===== src/rtl/deframer_pkg.sv =====
// Frame layout and shared types for the framer/deframer pair.
// Frames are {timestamp, length, message}, sent MSB byte first.
package deframer_pkg;

    localparam int FRAME_BITS  = 256;
    localparam int TS_BITS     = 32;
    localparam int LEN_BITS    = 8;
    localparam int MSG_BITS    = 216;
    localparam int FRAME_BYTES = FRAME_BITS / 8;

    // Field offsets are derived from the widths so both ends stay in step.
    localparam int MSG_LSB = 0;
    localparam int LEN_LSB = MSG_LSB + MSG_BITS;
    localparam int TS_LSB  = LEN_LSB + LEN_BITS;

    typedef enum logic [1:0] {
        ERR_NONE    = 2'd0,
        ERR_TIMEOUT = 2'd1,
        ERR_LEN     = 2'd2,
        ERR_STALE   = 2'd3
    } err_code_t;

    typedef logic [1:0] state_t;

    localparam state_t IDLE    = 2'd0;
    localparam state_t COLLECT = 2'd1;
    localparam state_t CHECK   = 2'd2;
    localparam state_t OUTPUT  = 2'd3;

    function automatic logic [FRAME_BITS-1:0] pack_frame(
        input logic [TS_BITS-1:0]  ts,
        input logic [LEN_BITS-1:0] len,
        input logic [MSG_BITS-1:0] msg
    );
        return {ts, len, msg};
    endfunction

endpackage


===== src/rtl/deframer_check.sv =====
// Combinational frame validation: length limit and timestamp freshness,
// plus the +1 authentication copy of the frame.
module deframer_check
    import deframer_pkg::*;
#(
    parameter int MAX_LEN = 27,
    parameter int MAX_AGE = 1000
) (
    input  logic [FRAME_BITS-1:0] frame,
    input  logic [TS_BITS-1:0]    current_time,
    output err_code_t             err_code,
    output logic [FRAME_BITS-1:0] frame_inc
);

    localparam logic [LEN_BITS-1:0] LEN_LIMIT = LEN_BITS'(MAX_LEN);
    localparam logic [TS_BITS-1:0]  AGE_LIMIT = TS_BITS'(MAX_AGE);

    logic [TS_BITS-1:0] age;
    logic               len_bad;
    logic               stale;

    // Modulo-2^32 subtraction keeps the age correct across counter wrap.
    always_comb begin
        age     = current_time - frame[TS_LSB +: TS_BITS];
        len_bad = frame[LEN_LSB +: LEN_BITS] > LEN_LIMIT;
        stale   = age > AGE_LIMIT;

        if (len_bad) begin
            err_code = ERR_LEN;
        end else if (stale) begin
            err_code = ERR_STALE;
        end else begin
            err_code = ERR_NONE;
        end

        frame_inc = frame + FRAME_BITS'(1);
    end

endmodule


===== src/rtl/deframer.sv =====
// Byte-serial frame receiver: reassembles a frame, validates it, and hands
// the fields plus the +1 authentication copy downstream over valid/ready.
module deframer
    import deframer_pkg::*;
#(
    parameter int MAX_LEN        = 27,
    parameter int MAX_AGE        = 1000,
    parameter int TIMEOUT_CYCLES = 64
) (
    input  logic                  clk,
    input  logic                  reset,
    input  logic [7:0]            rx_data,
    input  logic                  rx_valid,
    output logic                  rx_ready,
    input  logic [TS_BITS-1:0]    current_time,
    output logic [TS_BITS-1:0]    timestamp,
    output logic [LEN_BITS-1:0]   length,
    output logic [MSG_BITS-1:0]   message,
    output logic [FRAME_BITS-1:0] framed_message,
    output logic [FRAME_BITS-1:0] modified_framed_message,
    output logic                  out_valid,
    input  logic                  out_ready,
    output logic                  err_valid,
    output logic [1:0]            err_code
);

    localparam int                TO_W      = $clog2(TIMEOUT_CYCLES + 1);
    localparam logic [TO_W-1:0]   TO_LAST   = TO_W'(TIMEOUT_CYCLES - 1);
    localparam logic [5:0]        BYTE_LAST = 6'(FRAME_BYTES - 1);

    state_t                state;
    logic [5:0]            byte_cnt;
    logic [TO_W-1:0]       to_cnt;
    logic [FRAME_BITS-1:0] frame;
    logic                  accept;
    err_code_t             chk_code;
    logic [FRAME_BITS-1:0] frame_inc;

    assign rx_ready = (state == IDLE) || (state == COLLECT);
    assign accept   = rx_valid && rx_ready;

    deframer_check #(
        .MAX_LEN (MAX_LEN),
        .MAX_AGE (MAX_AGE)
    ) u_check (
        .frame        (frame),
        .current_time (current_time),
        .err_code     (chk_code),
        .frame_inc    (frame_inc)
    );

    always_ff @(posedge clk or posedge reset) begin
        if (reset) begin
            state                   <= IDLE;
            byte_cnt                <= '0;
            to_cnt                  <= '0;
            frame                   <= '0;
            timestamp               <= '0;
            length                  <= '0;
            message                 <= '0;
            framed_message          <= '0;
            modified_framed_message <= '0;
            out_valid               <= 1'b0;
            err_valid               <= 1'b0;
            err_code                <= ERR_NONE;
        end else begin
            err_valid <= 1'b0;
            err_code  <= ERR_NONE;

            if (accept) begin
                frame <= {frame[FRAME_BITS-9:0], rx_data};
            end

            case (state)
                IDLE: begin
                    if (accept) begin
                        byte_cnt <= 6'd1;
                        to_cnt   <= '0;
                        state    <= COLLECT;
                    end
                end

                // A partial frame that stalls too long is dropped with a timeout.
                COLLECT: begin
                    if (accept) begin
                        to_cnt <= '0;
                        if (byte_cnt == BYTE_LAST) begin
                            byte_cnt <= '0;
                            state    <= CHECK;
                        end else begin
                            byte_cnt <= byte_cnt + 6'd1;
                        end
                    end else if (to_cnt == TO_LAST) begin
                        err_valid <= 1'b1;
                        err_code  <= ERR_TIMEOUT;
                        byte_cnt  <= '0;
                        to_cnt    <= '0;
                        state     <= IDLE;
                    end else begin
                        to_cnt <= to_cnt + 1'b1;
                    end
                end

                CHECK: begin
                    if (chk_code != ERR_NONE) begin
                        err_valid <= 1'b1;
                        err_code  <= chk_code;
                        state     <= IDLE;
                    end else begin
                        timestamp               <= frame[TS_LSB +: TS_BITS];
                        length                  <= frame[LEN_LSB +: LEN_BITS];
                        message                 <= frame[MSG_LSB +: MSG_BITS];
                        framed_message          <= frame;
                        modified_framed_message <= frame_inc;
                        out_valid               <= 1'b1;
                        state                   <= OUTPUT;
                    end
                end

                OUTPUT: begin
                    if (out_ready) begin
                        out_valid <= 1'b0;
                        state     <= IDLE;
                    end
                end

                default: begin
                    state <= IDLE;
                end
            endcase
        end
    end

endmodule


===== config.mk =====
export PLATFORM = asap7
export DESIGN_NAME = deframer
export DESIGN_NICKNAME = d
export VERILOG_FILES = /design/src/rtl/deframer_pkg.sv /design/src/rtl/deframer_check.sv /design/src/rtl/deframer.sv
export SDC_FILE = /design/constraint.sdc
export NUM_CORES = 2
export LEC_CHECK = 0
export BUFFER_PORTS_ARGS = -buffer_cell BUFx2_ASAP7_75t_R
export CAP_MARGIN = 20
export CORE_ASPECT_RATIO = 1.5
export CORE_MARGIN = 1.5
export CORE_UTILIZATION = 50
export CORNER = BC
export DETAILED_ROUTE_END_ITERATION = 8
export GPL_TIMING_DRIVEN = 1
export PLACE_DENSITY = 0.83
export SLEW_MARGIN = 30
export SYNTH_ARGS = -nofsm -noshare
export SYNTH_HDL_FRONTEND = slang
export SYNTH_SLANG_ARGS = --single-unit

===== constraint.sdc =====
# times in ps, capacitances in fF
create_clock -name clk -period 1829 [get_ports clk]
set_clock_uncertainty 5 [all_clocks]
set_input_delay 182.9 -clock clk [delete_from_list [all_inputs] [get_ports clk]]
set_output_delay 182.9 -clock clk [all_outputs]
set_load 1 [all_outputs]

==> impl_metrics.ini <==
[worst_hold_path]
hp-start = to_cnt[5]
hold_path.class = flop to flop

[setup_path]
endpoint_kind = flop
reg2reg_to = modified_framed_message[255]
ff2ff_path_depth = 15
worstPathRequired_ps = 1885
setup.worst_path.start_class = input pin
critPathKind = input pin to flop
r2r_setup_slack_ps = 1040
cp_max_fo = 75
endpoint = modified_framed_message[255]
worst-endpoint-arrival_ps = 881
r2r-start = frame[230]
worstSetupStartpoint = current_time[7]

[cells_and_area]
nNetsFinal = 5526
drive_gt1_share_pct = 34.4
stdcell_count = 5910
stdcell_area_um2 = 719
area.growth.synth_to_final_pct = 13.8
num_antenna_cells = 0

[grt]
first_global_vias = 38300
gr-total-overflow = 0
grt_max_degree = 149
grt_pass1_wl_um = 22900
grtUsageTotal_pct = 11.9

[run_status]
outcome = complete, no violations

[timing]
setup-tns-final_ps = 0
setup_viol = 0
finalMaxSlewViolations = 0
final.setup.worst_slack_ps = 1004
rsz0062_at_grt = no
worst_pin_slew_ps = 243
finalHoldViolCount = 0
finalCriticalPeriod_ps = 825
slew-limit-headroom_pct = 24.1
finalCritPeriodShare_pct = 45.1
fmax_mhz = 1210
holdWs_ps = 34.6

[yosys]
synthCells = 4430
ys_seq_area_share_pct = 47.2
netlist_area_um2 = 632
synth_cell_types = 40
ys_seq_elements = 787
synthFlopType = DFFASRHQNx1
syn_area_per_cell_um2 = 0.143
ys_async_sr_fraction_pct = 100
ys_warn_count = 1

[clock_network]
cts_root_buf = BUFx16f
cts_buffer_depth = 3
cts_post_setup_buffers_inserted = 0
htree_levels = 2
ctsResizeCount = 0
hold_buffers = 0
clock-sinks = 787
cts_buffers = 38
clkLatencyLatePin_ps = 75
clkTransAtPathRegs_ps = 15
cts_tree = done

[routing]
viasPerCell = 7.34
drt-initial-drc-count = 1076
routed-wl-m4_um = 2260
wirelength_m2_um = 5180
vias = 43400
wl_m3_um = 7490
routed_wl_um = 15300
drt-wirelength-per-cell_um = 2.59
dr.pass1.iters = 4
drcViolationCount = 0
ant_nets = 0

[floorplan]
initial_utilization_pct = 50.4
die-height_um = 46.5
coreArea_um2 = 1250
die_x_um = 32.0
num_rows = 160
io_pins = 817
die_area_um2 = 1490

[place]
io_buffers = 816
placement.cell_area_um2 = 691
gp_congestion = 0.578
dpl.cell_count = 5818
pre_cts_slack_ps = 992
dp_hpwl_um = 11400

[power]
leakage_nw = 486
power_density_nw_per_um2 = 2710
peakVddDrop_v = 0.00124

[run]
cap_violations = 0
[layout by cell type, fill, tap and decap left out, types with 28 or more instances in the layout]
cell and n:
OA211x2 28, AND3x1 257, OR2x2 78, DFFASRHQNx1 787, OR5x1 30, TIEHIx1 787
BUFx24 34, XOR2x2 183, INVx1 544, OR3x1 130, AND2x2 464, AO21x1 138
BUFx2 822, OR4x1 57, OA21x2 155, BUFx16f 29, NAND2x1 151, AOI21x1 554
OAI21x1 66
[state kept, by name, summed over array words and instances (netlist names), 2 cells and up]
register / cells
framed_message: 2
to_cnt: 7
timestamp: 32
message: 215
state: 2
byte_cnt: 6
err_code: 2
modified_framed_message: 256
length: 7
frame: 256
[worst max-delay path: stages]
cell and delay, ps:
BUFx2 16, XOR2x2 33, AND4x1 31, AND2x2 17
AOI211x1 43, XNOR2x2 30, AO221x1 22, OR5x1 38
OR5x2 80, BUFx3 61, BUFx6f 43, BUFx16f 25
BUFx6f 43, BUFx16f 29, OR3x1 44, OA21x2 17
[worst min path at each step]
stage                                   endpoint  cells past startpoint
floorplan           modified_framed_message[190]                      1
global placement    modified_framed_message[126]                      1
detailed placement                     to_cnt[5]                      1
CTS                                    to_cnt[5]                      1
global route        modified_framed_message[187]                      1
finish                                 to_cnt[5]                      1
[power breakdown]
group,internal (mW),switching (mW)
registers,0.667,0.192
logic,0.268,0.284
clock network,0.312,0.229
[area by class of cell]
cell class / instances / area [um^2]
fill: 5910 / 534
sequential: 787 / 298
multi-input combinational: 2456 / 260
timing repair buffer: 867 / 70.8
tie: 787 / 34.4
inverter: 545 / 23.9
clock buffer: 55 / 18.9
tap: 401 / 11.7
clock inverter: 12 / 1.34
[through the flow]
stage,utilization [%],power [mW]
2_1_floorplan,-,1.42
3_3_place_gp,55.1,1.39
3_5_place_dp,55.1,1.40
5_1_grt,57.4,1.99
6_report,57.4,1.95
4_1_cts,56.8,1.93
[cell families (layout without fill, tap and decap cells)]
group	Yosys count	count (layout)	synth area share, %
other	1	787	0.00692
AOI/OAI and AO/OA	997	997	17.8
and+or+nand+nor	1241	1241	17.7
DFF	787	787	47.2
adders and majority gates	8	8	0.166
buffers and inverters	1186	1479	11.7
xor gates and xnor gates	210	210	5.33
[synth_stat cells, drive strengths merged, types with 27 or more instances]
library cell,count,area [um^2]
DFFASRHQN,787,298
BUF,641,50.1
AOI21,554,64.6
INV,545,23.8
AND2,464,40.6
AND3,257,22.5
XOR2,183,29.3
OA21,155,15.8
NAND2,152,13.3
AO21,138,12.1
OR3,130,11.4
OR2,78,6.82
OAI21,66,7.70
OR4,57,5.82
OR5,31,3.62
OA211,28,3.27
XNOR2,27,4.33
[layer usage]
layer  GRT usage, %  share of wire (%)  up-vias
M1                -                  -    15200
M2             27.9                 34    24300
M3             24.1                 49     3472
M4             4.46                 15      407
M5             1.92                2.6        2
M6                0                  0        0
M7                0                  0        -
Note: power is estimated with default switching activity, not from simulation.
